<file path="src/rtl/uart_tx_arbiter.sv">
// Round-robin arbiter feeding one 8N1 shift transmitter.
// Frames are {stop, byte, start}; send enable held until sent or timeout.
module uart_tx_arbiter #(
  parameter int NUM_REQ        = 4,
  parameter int FRAME_WIDTH    = 10,
  parameter int GAP_CYCLES     = 2,
  parameter int TIMEOUT_CYCLES = 20000,
  parameter int CNTR_W         = 32
) (
  input  logic                   hwclk,
  input  logic                   rst,
  input  logic [NUM_REQ-1:0]     req_valid,
  input  logic [NUM_REQ*8-1:0]   req_data,
  output logic [NUM_REQ-1:0]     req_ready,
  output logic [2:0]             grant_id,
  output logic                   tx_send_en,
  output logic [FRAME_WIDTH-1:0] tx_data_frame,
  input  logic                   tx_frame_sent,
  output logic                   busy,
  output logic                   timeout_err
);

  typedef enum logic [1:0] {
    IDLE,
    GRANT,
    SEND,
    GAP
  } state_t;

  state_t                 state_q;
  logic [2:0]             rr_q;
  logic [2:0]             g_q;
  logic [2:0]             gid_q;
  logic [CNTR_W-1:0]      to_cnt_q;
  logic [CNTR_W-1:0]      gap_cnt_q;
  logic                   send_q;
  logic                   busy_q;
  logic                   terr_q;
  logic [FRAME_WIDTH-1:0] frame_q;

  logic                   hit_d;
  logic [2:0]             g_d;
  logic                   gvalid_d;
  logic [7:0]             byte_d;

  function automatic logic [2:0] rr_idx(
    input logic [2:0] base,
    input int         off
  );
    int s;
    s = int'(base) + off;
    if (s >= NUM_REQ) s = s - NUM_REQ;
    return 3'(s);
  endfunction

  // Walk downward so the smallest offset from the pointer wins.
  always_comb begin
    hit_d = 1'b0;
    g_d   = rr_q;
    for (int i = NUM_REQ - 1; i >= 0; i--) begin
      if (req_valid[rr_idx(rr_q, i)]) begin
        hit_d = 1'b1;
        g_d   = rr_idx(rr_q, i);
      end
    end
  end

  always_comb begin
    gvalid_d  = 1'b0;
    byte_d    = 8'h00;
    req_ready = '0;
    for (int i = 0; i < NUM_REQ; i++) begin
      if (3'(i) == g_q) begin
        gvalid_d     = req_valid[i];
        byte_d       = req_data[8*i +: 8];
        req_ready[i] = (state_q == GRANT) && req_valid[i];
      end
    end
  end

  always_ff @(posedge hwclk) begin
    if (rst) begin
      state_q   <= IDLE;
      rr_q      <= '0;
      g_q       <= '0;
      gid_q     <= '0;
      to_cnt_q  <= '0;
      gap_cnt_q <= '0;
      send_q    <= 1'b0;
      busy_q    <= 1'b0;
      terr_q    <= 1'b0;
      frame_q   <= '1;
    end else begin
      unique case (state_q)
        IDLE: begin
          if (hit_d) begin
            g_q     <= g_d;
            busy_q  <= 1'b1;
            state_q <= GRANT;
          end
        end
        GRANT: begin
          if (gvalid_d) begin
            frame_q  <= FRAME_WIDTH'({1'b1, byte_d, 1'b0});
            gid_q    <= g_q;
            rr_q     <= rr_idx(g_q, 1);
            send_q   <= 1'b1;
            to_cnt_q <= '0;
            state_q  <= SEND;
          end else begin
            busy_q  <= 1'b0;
            state_q <= IDLE;
          end
        end
        SEND: begin
          if (tx_frame_sent) begin
            send_q    <= 1'b0;
            frame_q   <= '1;
            gap_cnt_q <= '0;
            state_q   <= GAP;
          end else if (to_cnt_q == CNTR_W'(TIMEOUT_CYCLES - 1)) begin
            send_q    <= 1'b0;
            frame_q   <= '1;
            terr_q    <= 1'b1;
            gap_cnt_q <= '0;
            state_q   <= GAP;
          end else begin
            to_cnt_q <= to_cnt_q + 1'b1;
          end
        end
        GAP: begin
          // A zero-length gap still spends one cycle here.
          if ((gap_cnt_q + 1'b1) >= CNTR_W'(GAP_CYCLES)) begin
            busy_q  <= 1'b0;
            state_q <= IDLE;
          end else begin
            gap_cnt_q <= gap_cnt_q + 1'b1;
          end
        end
        default: state_q <= IDLE;
      endcase
    end
  end

  assign grant_id      = gid_q;
  assign tx_send_en    = send_q;
  assign tx_data_frame = frame_q;
  assign busy          = busy_q;
  assign timeout_err   = terr_q;

endmodule

</file>
<file path="config.mk">
export PLATFORM = ihp-sg13g2
export DESIGN_NAME = uart_tx_arbiter
export DESIGN_NICKNAME = d
export VERILOG_FILES = /design/src/rtl/uart_tx_arbiter.sv
export SDC_FILE = /design/constraint.sdc
export NUM_CORES = 1
export LEC_CHECK = 0
export BUFFER_PORTS_ARGS = -buffer_cell sg13g2_buf_1
export CAP_MARGIN = 20
export CORE_AREA = 18 18 220 123
export DETAILED_ROUTE_END_ITERATION = 7
export DIE_AREA = 0 0 238 141
export SLEW_MARGIN = 25
export SYNTH_ARGS = -nofsm -noshare
export SYNTH_HDL_FRONTEND = slang
export SYNTH_SLANG_ARGS = --single-unit
</file>
<file path="constraint.sdc">
create_clock -name hwclk -period 2.75 [get_ports hwclk]
set_clock_uncertainty 0.1 [all_clocks]
set_input_delay 0.275 -clock hwclk [delete_from_list [all_inputs] [get_ports hwclk]]
set_output_delay 0.275 -clock hwclk [all_outputs]
set_load 0.02 [all_outputs]
</file>
==> impl_results.md, run 1 <==
* Worst r2r path cells at 8
* Core Region at 20600 µm²
* Endpoints failing hold at 0
* Pre-CTS setup slack at between 0.7 and 0.8 ns
* Iteration count of the initial detailed-routing pass at 4
* Number of diodes at 0
* Commonest non-fill, non-tap cell in the layout: tiehi
* # DRC at 0
* Number of nets in the layout at approximately 640
* Sequential area share after synthesis at a little over half
* Clk Latency, worst-skew pair at 0.30 ns
* Highest metal layer with signal wires: Metal4
* CP cell instances: mux4_1 -> nand3_1 -> buf_1 -> a21oi_2 -> buf_1 -> nand4_1 -> xor2_1 -> nor2_1
* Post-route setup slack at between 0.7 and 0.8 ns
* Largest net degree at the start of global routing at 17
* Design area at just under 10000 µm²
* Postcts setup bufs at 0
* Starting Density at just under 40%
* Fmax achieved at ~500 MHz
* Hold Path Stages at 2
* Mean post-synth cell area at 17.9 µm²
* Max-fanout violation count at 1
* Kind of critical path: reg2reg
* Peak VDD IR at 4180 µV
* Slew headroom at 77.6%
* Startpoint Class: flop
* WHS at ~0.12 ns
* CP required at about 2.8 ns
* Synth top area share at between 50 and 60%
* Antenna violations before repair at 0
* CTS-repair resized insts at 0
* WL Metal2 at between 6000 and 7000 µm
* Num ports at between 50 and 60
* GR Util All Layers at about 6.2%
* Critical Path Start: g_q[0]
* Synth top area cells: dfrbpq_1 53%, nor2_1 5.1%, and2_1 4.7%
* Routability Congestion at between 0.5 and 0.6
* P&R area growth vs syn at 20.7%
* DRT iter0 DRCs at 202
* Hold Buf Count CTS at 0
* Crit Path Max Fanout at 8
* Routed length per instance at 24.5 µm
* PortBufs at 57
* Worst path bufs/invs at 2
* Worst hold path type: in2reg
* Power Density at between 300 and 400 nW/µm²
* Slowest stage delay, CP at around 0.31 ns
* Post-synth top area cell: dfrbpq_1
* CP dominant cell by count: buf_1
* Critical Path Slowest Stage Cell: dfrbpq_1
* Routed Antenna Nets at 0
* Violated checks: max-fanout violations
* Metal3 wire length at ~7800 µm
* Setup TNS at 0 ns
* Die area at 33600 µm²
* Worst Path Arrival at around 2.1 ns
* Fin crit period at 1.99 ns
* P_leak at approximately 730 nW
* Mapped Cells at 450
* CP Capture Type: flop
* Commonest non-fill, non-tap cells in the layout: 88 x tiehi, 87 x dfrbpq_1, 79 x buf_1
* Worst path depth at 8
* WL Metal4 at 232 µm
* DP Area at 8920 µm²
* Post-DR vias/cell at about 5.7
* Routed WL at 15000 µm
* Clk slew on worst S/H paths at 0.03 ns
* Slew @ Worst Pin at 0.562 ns
* Post-synthesis cell type count at 35
* Worst flop-to-flop path startpoint: g_q[0]
* Hpwl dp at 11900 µm
* Floorplan row count at 27
* Fraction of layout cells with a size suffix above 1 at between 3 and 4%
* RSZ-0062 raised after global routing: no
* Die Ht at about 140 µm
* GRT overflow at 0
* TAP cells at 0
* Clock Path Buffers at 2
* Sinks on Clock Net at 87
* H-tree depth at 4
* Die X at approximately 240 µm
* Max Cap Viol at 0
* Status: finished, violations left
* Yosys warning count at 1
* First-pass GRT wire length at 23800 µm
* Min-Delay Startpoint: rst
* Vias in the first global route at ~3700
* Crit-path leading delay family: simple AND/OR/NAND/NOR gates
* Root buf cell: buf_8
* Fin crit share at 72.5%
* TritonCTS clock tree: done
* #FFs+latches synth at 87
* Mapped Area at around 8100 µm²
* Pins Over Slew Limit at 0
* Vias at approximately 3500
* Final setup violation count at 0
* TritonCTS Buffers at 17
[layer usage]
metal   vias up  GRT usage, %
Metal1     1861             -
Metal2     1575          13.5
Metal3       38          11.4
Metal4        0        0.0804
Metal5        -             0
[layout make-up]
class,instances,area [µm²]
timing repair buffer,79,573
tie,88,639
inverter,14,76.2
clock buffer,17,749
fill,1175,10900
clock inverter,9,49.0
multi-input combinational,317,3370
sequential,87,4260
[cells in the mapped netlist]
master / number
a21o_1: 2
a21oi_1: 23
a21oi_2: 2
a221oi_1: 1
a22oi_1: 3
and2_1: 42
and3_1: 3
and4_1: 6
buf_1: 15
buf_2: 8
buf_4: 4
buf_8: 4
dfrbpq_1: 87
inv_1: 14
mux2_1: 1
mux2_2: 1
mux4_1: 9
nand2_1: 19
nand2b_1: 4
nand3_1: 19
nand4_1: 17
nor2_1: 57
nor2_2: 1
nor2b_1: 3
nor3_1: 24
nor3_2: 1
nor4_1: 24
o21ai_1: 15
or2_1: 2
or2_2: 2
or3_1: 2
or4_1: 2
tiehi: 1
xnor2_1: 20
xor2_1: 12
[where the power goes]
part           total (mW)  internal, mW  switching, mW
sequential           1.75          1.73         0.0173
combinational       0.199        0.0792          0.120
clock                1.29         0.880          0.411
[cell families (layout without fill, tap and decap cells)]
kind of cell	after synthesis	in the layout	share of synthesized area, %
other	1	88	0.0902
flip-flops	87	87	52.9
multiplexers	11	11	4.73
XOR/XNOR	32	32	5.77
AND/OR/NAND/NOR	228	228	25.8
buffers and inverters	45	119	5.09
AO/OA/AOI/OAI	46	46	5.54
[sequential cells by signal, indices dropped and copies added (netlist names)]
| register | cells |
|---|---|
| grant_id | 3 |
| gap_cnt_q | 32 |
| timeout_err | 1 |
| tx_send_en | 1 |
| busy | 1 |
| to_cnt_q | 32 |
| tx_data_frame | 9 |
| state_q | 2 |
| g_q | 3 |
| rr_q | 3 |
[worst paths after layout]
| kind | endpoint | slack (ns) |
|---|---|---|
| hold reg to reg | rr_q[2] | 0.18 |
| setup / recovery | to_cnt_q[18] | 0.76 |
| setup reg to reg | to_cnt_q[18] | 0.76 |
| hold / removal | g_q[1] | 0.12 |
[worst register-to-register path, stage delays in order (launching register included)]
cell	delay, ns
dfrbpq_1	0.31
mux4_1	0.24
nand3_1	0.29
buf_1	0.20
a21oi_2	0.17
buf_1	0.21
nand4_1	0.17
xor2_1	0.13
nor2_1	0.05
[per-stage QoR]
| stage | util [%] | power [mW] | cells |
|---|---|---|---|
| 2_1_floorplan | - | 1.91 | 537 |
| 3_3_place_gp | 43.4 | 1.96 | 585 |
| 3_5_place_dp | 43.4 | 1.96 | 585 |
| 4_1_cts | 47.2 | 3.25 | 611 |
| 5_1_grt | 47.2 | 3.33 | 611 |
| 6_report | 47.2 | 3.24 | 611 |
(Power assumes the default switching activity.)
==> run 2, diff against run 1 <==
--- a/config.mk
+++ b/config.mk
@@ -5,11 +5,12 @@
 export SDC_FILE = /design/constraint.sdc
 export NUM_CORES = 1
 export LEC_CHECK = 0
+export ABC_AREA = 1
 export BUFFER_PORTS_ARGS = -buffer_cell sg13g2_buf_1
 export CAP_MARGIN = 20
-export CORE_AREA = 18 18 220 123
+export CORE_AREA = 18 18 231 128
 export DETAILED_ROUTE_END_ITERATION = 7
-export DIE_AREA = 0 0 238 141
+export DIE_AREA = 0 0 249 146
 export SLEW_MARGIN = 25
 export SYNTH_ARGS = -nofsm -noshare
 export SYNTH_HDL_FRONTEND = slang
==> constraint.sdc (replaced) <==
create_clock -name hwclk -period 1.7 [get_ports hwclk]
set_clock_uncertainty 0.1 [all_clocks]
set_input_delay 0.17 -clock hwclk [delete_from_list [all_inputs] [get_ports hwclk]]
set_output_delay 0.17 -clock hwclk [all_outputs]
set_load 0.02 [all_outputs]
==> run 2 against run 1 <==
The flow finishes with violations (max-fanout violations, negative setup slack). Core utilization up 13 points. Via count up 43%. Synthesized cell count up 31%. Sequential power up 100%. Critical path depth up 15. Global-route usage up 0.98 points. Design area up 39%. Largest cell class is now multi-input gates. Highest routed layer is now Metal5.
==> impl_results.md, run 2 <==
* PortBufs at 57 (unchanged)
* Post-layout util at 60.0% (+13 points)
* H-tree depth at 4 (unchanged)
* Number of diodes at 0 (unchanged)
* Fraction of layout cells with a size suffix above 1 at 24.3% (+20 points)
* CP dominant cell by count: nor3_2
* Starting Density at 39.9% (+0.80 points)
* Synth Flop Type: dfrbpq_1
* Synth top area cells: dfrbpq_1 47%, nor2_1 5.6%, nand2_1 4.6%
* TAP cells at 0 (unchanged)
* P_leak at 652 nW (-11%)
* Slew headroom at 88.9% (+11 points)
* Largest net degree at the start of global routing at 17 (unchanged)
* First-pass GRT wire length at 31000 µm (+30%)
* Comb pwr share at 34.3% (+28 points)
* Peak VDD IR at 8660 µV (+110%)
* Number of nets in the layout at 1022 (+59%)
* Sequential area share after synthesis at 47.4% (-5.5 points)
* Power Density at 636 nW/µm² (+91%)
* Post-synthesis cell type count at 32 (-8.6%)
* Die Ht at 146 µm (+3.5%)
* Core Region at 22500 µm² (+9.4%)
* RSZ-0062 raised after global routing: yes
* DRT iter0 DRCs at 323 (+60%)
* Clock Path Buffers at 2 (unchanged)
* Yosys warning count at 1 (unchanged)
* Hpwl dp at 13300 µm (+11%)
* Max Cap Viol at 0 (unchanged)
* Post-DR vias/cell at 4.99 (-12%)
* Net Switching at 2.42 mW (+340%)
* Worst Path Arrival at 2.77 ns (+0.70 ns)
* Commonest non-fill, non-tap cell in the layout: buf_1
* CP Capture Type: flop
* Sinks on Clock Net at 87 (unchanged)
* Synth top area share at 47.4% (-5.5 points)
* WHS at 0.0333 ns (-0.0884 ns)
* Most frequent cell after synthesis: dfrbpq_1
* Post-synth top area cell: dfrbpq_1
* Iteration count of the initial detailed-routing pass at 4 (unchanged)
* Routed WL at 18800 µm (+26%)
* Startpoint Class: flop
* Die area at 36400 µm² (+8.3%)
* Routed length per instance at 18.9 µm (-23%)
* Clock share of power at 24.9% (-15 points)
* Synth cell count leaders: 87 x dfrbpq_1, 71 x inv_1, 69 x nor2_1
* Violated checks: max-fanout violations, negative setup slack
* Num ports at 59 (unchanged)
* Clk slew on worst S/H paths at 0.03 ns (about the same)
* Worst hold path type: in2reg
* # DRC at 0 (unchanged)
* GR Util All Layers at 7.16% (+0.98 points)
* Sequential power share at 40.8% (-13 points)
* CP required at 1.78 ns (-1.05 ns)
* Mean post-synth cell area at 15.2 µm² (-15%)
* Root buf cell: buf_8
* Slowest stage delay, CP at 0.20 ns (-0.11 ns)
* Finished Layout Cells at 996 (+63%)
* Fin crit period at 2.69 ns (+0.697 ns)
* Post-route setup slack at -0.989 ns (-1.75 ns)
* Clk Latency, worst-skew pair at 0.30 ns (about the same)
* Sw frac at 28.2% (+11 points)
* Mapped Area at 8980 µm² (+12%)
* Vias in the first global route at 5227 (+40%)
* Kind of critical path: reg2reg
* TritonCTS Buffers at 17 (unchanged)
* Max-fanout violation count at 1 (unchanged)
* Setup TNS at -44.17 ns (-44.17 ns)
* Cells after DPL at 904 (+55%)
* Crit Path Max Fanout at 7 (-1)
* Int Pwr at 6.16 mW (+130%)
* Pins Over Slew Limit at 0 (unchanged)
* CP cell instances: inv_4 -> nor3_2 -> nand4_1 -> nor3_2 -> nand4_1 -> nor3_2 -> nand4_1 -> nor3_2 -> nand3_1 -> nor3_2 -> nand3_1 -> nor3_2 -> buf_1 -> nand4_1 -> nand2_2 -> nor2_2 -> nand2_2 -> nand2_2 -> nand2_2 -> nand2_2 -> buf_8 -> buf_8 -> a21oi_2
* TritonCTS clock tree: done
* Final setup violation count at 54 (+54)
* Area of the multi-input gates at 4330 µm² (+29%)
* Antenna violations before repair at 0 (unchanged)
* Slew @ Worst Pin at 0.278 ns (-0.285 ns)
* Critical Path Slowest Stage Cell: dfrbpq_1
* Fillers at 1210 (+3.0%)
* Vias at 4973 (+43%)
* Floorplan row count at 28 (+3.7%)
* Fmax achieved at 372 MHz (-26%)
* Status: finished, violations left
* Fin crit share at 158% (+86 points)
* Endpoints failing hold at 0 (unchanged)
* P&R area growth vs syn at 50.2%
* Commonest non-fill, non-tap cells in the layout: 256 x buf_1, 88 x tiehi, 79 x dfrbpq_1
* #FFs+latches synth at 87 (unchanged)
* Reg area at 4280 µm² (+0.34%)
* GRT overflow at 0 (unchanged)
* Routed Antenna Nets at 0 (unchanged)
* Die X at 249 µm (+4.6%)
* Routability Congestion at 0.460 (-17%)
* Mapped Cells at 591 (+31%)
## run 2: changes by cell type after synthesis, sizes merged, moves of 8 or more
cell	before	now
a21oi	25	60
and2	42	1
and3	3	12
buf	31	17
inv	14	88
mux4	9	0
nand2	19	75
nand3	19	28
nor2	58	74
nor2b	3	11
nor3	25	56
nor4	24	5
xor2	12	1
## run 2: worst max-delay path: cells and delay by family, from the launching register on
kind / cells / cell delay (ns)
AOI/OAI and AO/OA: 1 / 0.05
and+or+nand+nor: 18 / 1.87
buffers and inverters: 4 / 0.34
DFF: 1 / 0.20
## run 2: per-stage QoR
step,power [mW],setup WS [ns],cell area [µm²]
6_report,8.58,-0.989,13500
5_1_grt,9.05,-1.26,13500
4_1_cts,8.20,-0.944,13000
3_5_place_dp,5.83,-1.13,11300
3_3_place_gp,5.78,-1.05,11300
2_1_floorplan,5.09,-1.07,9700
## run 2: cells by family after synthesis
| kind of cell | synth area share (%) |
|---|---|
| AO/OA/AOI/OAI | 11.4 |
| XOR/XNOR | 3.07 |
| buffers and inverters | 8.89 |
| flip-flops | 47.4 |
| multiplexers | 0.202 |
| other | 0.0808 |
| AND/OR/NAND/NOR | 28.9 |
## run 2: routing by layer
metal	vias to the layer above	GRT usage, %	wire, µm
Metal2	2101	19.8	11500
Metal5	-	0	26
Metal3	115	9.48	6530
Metal4	2	0.578	743
Metal1	2755	-	-
## run 2: power groups by stage
stage | clock network, mW | registers, mW | logic (mW)
2_1_floorplan | 0 | 3.56 | 1.53
3_3_place_gp | 0 | 3.50 | 2.28
3_5_place_dp | 0 | 3.51 | 2.33
4_1_cts | 2.19 | 3.48 | 2.53
5_1_grt | 2.26 | 3.54 | 3.25
6_report | 2.14 | 3.50 | 2.94
## run 2: cell type report
type,instances,area share [%]
Clock inverter,9,0.363
Tie cell,88,4.73
Timing Repair Buffer,303,20.9
Clock buffer,23,5.87
Multi-Input combinational cell,398,32.1
Inverter,88,4.40
Sequential cell,87,31.7
## run 2: repair_timing
action / 4_1_cts / 5_1_grt
endpoints found under the hold margin: 1 / 0
pin swaps: 35 / 50
setup buffers: 118 / 37
endpoints found under the setup margin: 73 / 80
hold buffers: 1 / 0
gates resized for setup: 51 / 104
## run 2: path summary, 6_finish.rpt
path / startpoint / endpoint / slack, ns / depth (start not counted)
min reg2reg: grant_id[2] / grant_id[2] / 0.17 / 1
min: req_data[24] / tx_data_frame[1] / 0.03 / 3
max: gap_cnt_q[3] / gap_cnt_q[17] / -0.99 / 23
max reg2reg: gap_cnt_q[3] / gap_cnt_q[17] / -0.99 / 23
==> run 3, diff against run 2 <==
--- a/config.mk
+++ b/config.mk
@@ -8,9 +8,9 @@
 export ABC_AREA = 1
 export BUFFER_PORTS_ARGS = -buffer_cell sg13g2_buf_1
 export CAP_MARGIN = 20
-export CORE_AREA = 18 18 231 128
+export CORE_AREA = 18 18 224 125
 export DETAILED_ROUTE_END_ITERATION = 7
-export DIE_AREA = 0 0 249 146
+export DIE_AREA = 0 0 242 143
 export SLEW_MARGIN = 25
 export SYNTH_ARGS = -nofsm -noshare
 export SYNTH_HDL_FRONTEND = slang
==> run 3 against run 2 <==
The flow still finishes with violations (max-fanout violations, negative setup slack). Die area is 4.8% lower. Critical path depth stayed put. Hold slack worse by 0.0070 ns. Wire length is 6.3% higher. Setup slack worse by 0.23 ns. Global-route usage is 0.96 points higher. First-iteration DRC count is 18% lower. Clock power hardly changed. Sequential share of layout area is 0.57 points higher. Flip-flop and latch count stayed put. Critical path type unchanged.
==> impl_results.md, run 3 (synthesized netlist as in run 2, its figures left out) <==
* Finished Layout Cells at 994 (-0.20%)
* Fin crit period at 2.92 ns (+0.227 ns)
* Routability Congestion at 0.602 (+31%)
* Core Region at 21700 µm² (-3.4%)
* # DRC at 0 (unchanged)
* Final Total Pwr at 8.55 mW (-0.43%)
* Kind of critical path: reg2reg
* Post-route setup slack at -1.22 ns (-0.227 ns)
* CP Capture Type: flop
* Num ports at 59 (unchanged)
* Floorplan row count at 28 (unchanged)
* Routed Antenna Nets at 0 (unchanged)
* Worst R2R End: gap_cnt_q[18]
* Iteration count of the initial detailed-routing pass at 4 (unchanged)
* Fin crit share at 172% (+13 points)
* Die X at 242 µm (-2.8%)
* GRT overflow at 0 (unchanged)
* Clock Path Buffers at 2 (unchanged)
* Critical Path Slowest Stage Cell: dfrbpq_2
* Peak VDD IR at 8200 µV (-5.4%)
* Sinks on Clock Net at 87 (unchanged)
* TritonCTS Buffers at 17 (unchanged)
* First-pass GRT wire length at 32700 µm (+5.5%)
* Largest net degree at the start of global routing at 17 (unchanged)
* Slowest stage delay, CP at 0.19 ns (about the same)
* Die Ht at 143 µm (-2.1%)
* DRT iter0 DRCs at 265 (-18%)
* PortBufs at 57 (unchanged)
* Pins Over Slew Limit at 0 (unchanged)
* Slew headroom at 91.7% (+2.8 points)
* Fraction of layout cells with a size suffix above 1 at 23.6% (-0.66 points)
* Violated checks: max-fanout violations, negative setup slack
* Fmax achieved at 343 MHz (-7.8%)
* CP cell instances: nand3_1 -> nor3_2 -> nand4_1 -> buf_2 -> nor3_2 -> nand4_1 -> nor3_2 -> nand4_1 -> buf_1 -> buf_1 -> xnor2_1 -> nand3_1 -> nor2_1 -> nand3_1 -> nor3_2 -> nand3_1 -> nor3_2 -> nand2_2 -> nand2_2 -> nand2_2 -> nand2_2 -> buf_4 -> a21oi_1
* Vias in the first global route at 5343 (+2.2%)
* Starting Density at 41.3% (+1.4 points)
* Power Density at 644 nW/µm² (+1.3%)
* TAP cells at 0 (unchanged)
* Status: finished, violations left
* Hpwl dp at 14700 µm (+11%)
* Root buf cell: buf_8
* Critical Path Start: gap_cnt_q[1]
* H-tree depth at 4 (unchanged)
* WHS at 0.0263 ns (-0.00703 ns)
* Worst hold path type: in2reg
* Commonest non-fill, non-tap cell in the layout: buf_1
* Crit Path Max Fanout at 7 (unchanged)
* Post-DR vias/cell at 5.12 (+2.6%)
* Max Cap Viol at 0 (unchanged)
* Vias at 5093 (+2.4%)
* CP dominant cell by count: nor3_2
* CP required at 1.78 ns (about the same)
* P&R area growth vs syn at 47.7%
* Number of nets in the layout at 1021 (-0.098%)
* Cells after DPL at 902 (-0.22%)
* Die area at 34600 µm² (-4.8%)
* Slew @ Worst Pin at 0.207 ns (-0.0706 ns)
* Worst Setup EP: gap_cnt_q[18]
* Worst r2r path cells at 23 (unchanged)
* Startpoint Class: flop
* Worst Path Arrival at 2.99 ns (+0.22 ns)
* Number of diodes at 0 (unchanged)
* Routed WL at 20000 µm (+6.3%)
* Final setup violation count at 55 (+1.9%)
* Max-fanout violation count at 1 (unchanged)
* RSZ-0062 raised after global routing: yes
* Clk slew on worst S/H paths at 0.03 ns (about the same)
* Endpoints failing hold at 0 (unchanged)
* Worst flop-to-flop path startpoint: gap_cnt_q[1]
* P_leak at 615 nW (-5.6%)
* Routed length per instance at 20.1 µm (+6.5%)
* TritonCTS clock tree: done
* Flop2flop setup slack at -1.22 ns (-0.23 ns)
* Antenna violations before repair at 0 (unchanged)
* GR Util All Layers at 8.13% (+0.96 points)
* Commonest non-fill, non-tap cells in the layout: 247 x buf_1, 88 x tiehi, 77 x dfrbpq_1
* Fillers at 1147 (-5.2%)
* Clk Latency, worst-skew pair at 0.30 ns (about the same)
## run 3: changes by cell type in the layout (fill, tap and decap cells not counted), sizes merged
cell         delta
buf             -3
dlygate4sd3     +1
## run 3: worst max-delay path, delay by kind of cell (launching register included)
kind	cells	cell delay, ns
buffers and inverters	4	0.44
AO/OA/AOI/OAI	1	0.04
AND/OR/NAND/NOR	17	1.96
XOR/XNOR	1	0.07
flip-flops	1	0.19
## run 3: worst min-delay path by stage
stage,cells after the start,endpoint,startpoint,slack (ns)
4_1_cts,3,tx_data_frame[7],req_data[14],0.007
2_1_floorplan,1,rr_q[2],rr_q[2],0.16
6_report,3,tx_data_frame[7],req_data[14],0.03
5_1_grt,3,tx_data_frame[7],req_data[14],0.01
3_5_place_dp,1,grant_id[2],grant_id[2],0.18
3_3_place_gp,1,grant_id[2],grant_id[2],0.17
## run 3: metrics by stage
stage               instance area (µm²)  util (%)  TNS, ns  worst slack (ns)
finish                            13300      61.0   -51.42             -1.22
detailed placement                11400      52.3   -49.78             -1.17
floorplan                          9700         -   -43.90             -1.07
CTS                               13200      60.6   -53.90             -1.13
global placement                  11400      52.3   -45.14             -1.06
global route                      13300      61.0   -64.06             -1.48
## run 3: area by class of cell
type	instances	area (µm²)	share of cell area, %
tie	88	639	4.81
timing repair buffer	302	2680	20.2
clock buffer	22	786	5.92
multi-input combinational	398	4270	32.2
inverter	88	566	4.27
sequential	87	4280	32.2
clock inverter	9	49.0	0.369
## run 3: timing repair
action | 4_1_cts | 5_1_grt
endpoints found under the setup margin | 61 | 79
pin swaps | 35 | 28
hold buffers | 2 | 0
setup buffers | 103 | 25
hold endpoints to repair | 2 | 0
resized for setup | 55 | 65
## run 3: power breakdown
part	switching (mW)	internal (mW)
clock	0.694	1.46
combinational	1.60	1.29
sequential	0.175	3.33
## run 3: layer usage
layer / routed length [µm] / part of all wire, % / global-route usage, %
Metal3: 9030 / 45 / 12.9
Metal4: 519 / 2.6 / 0.304
Metal5: 36 / 0.18 / 0
Metal2: 10400 / 52 / 20.2
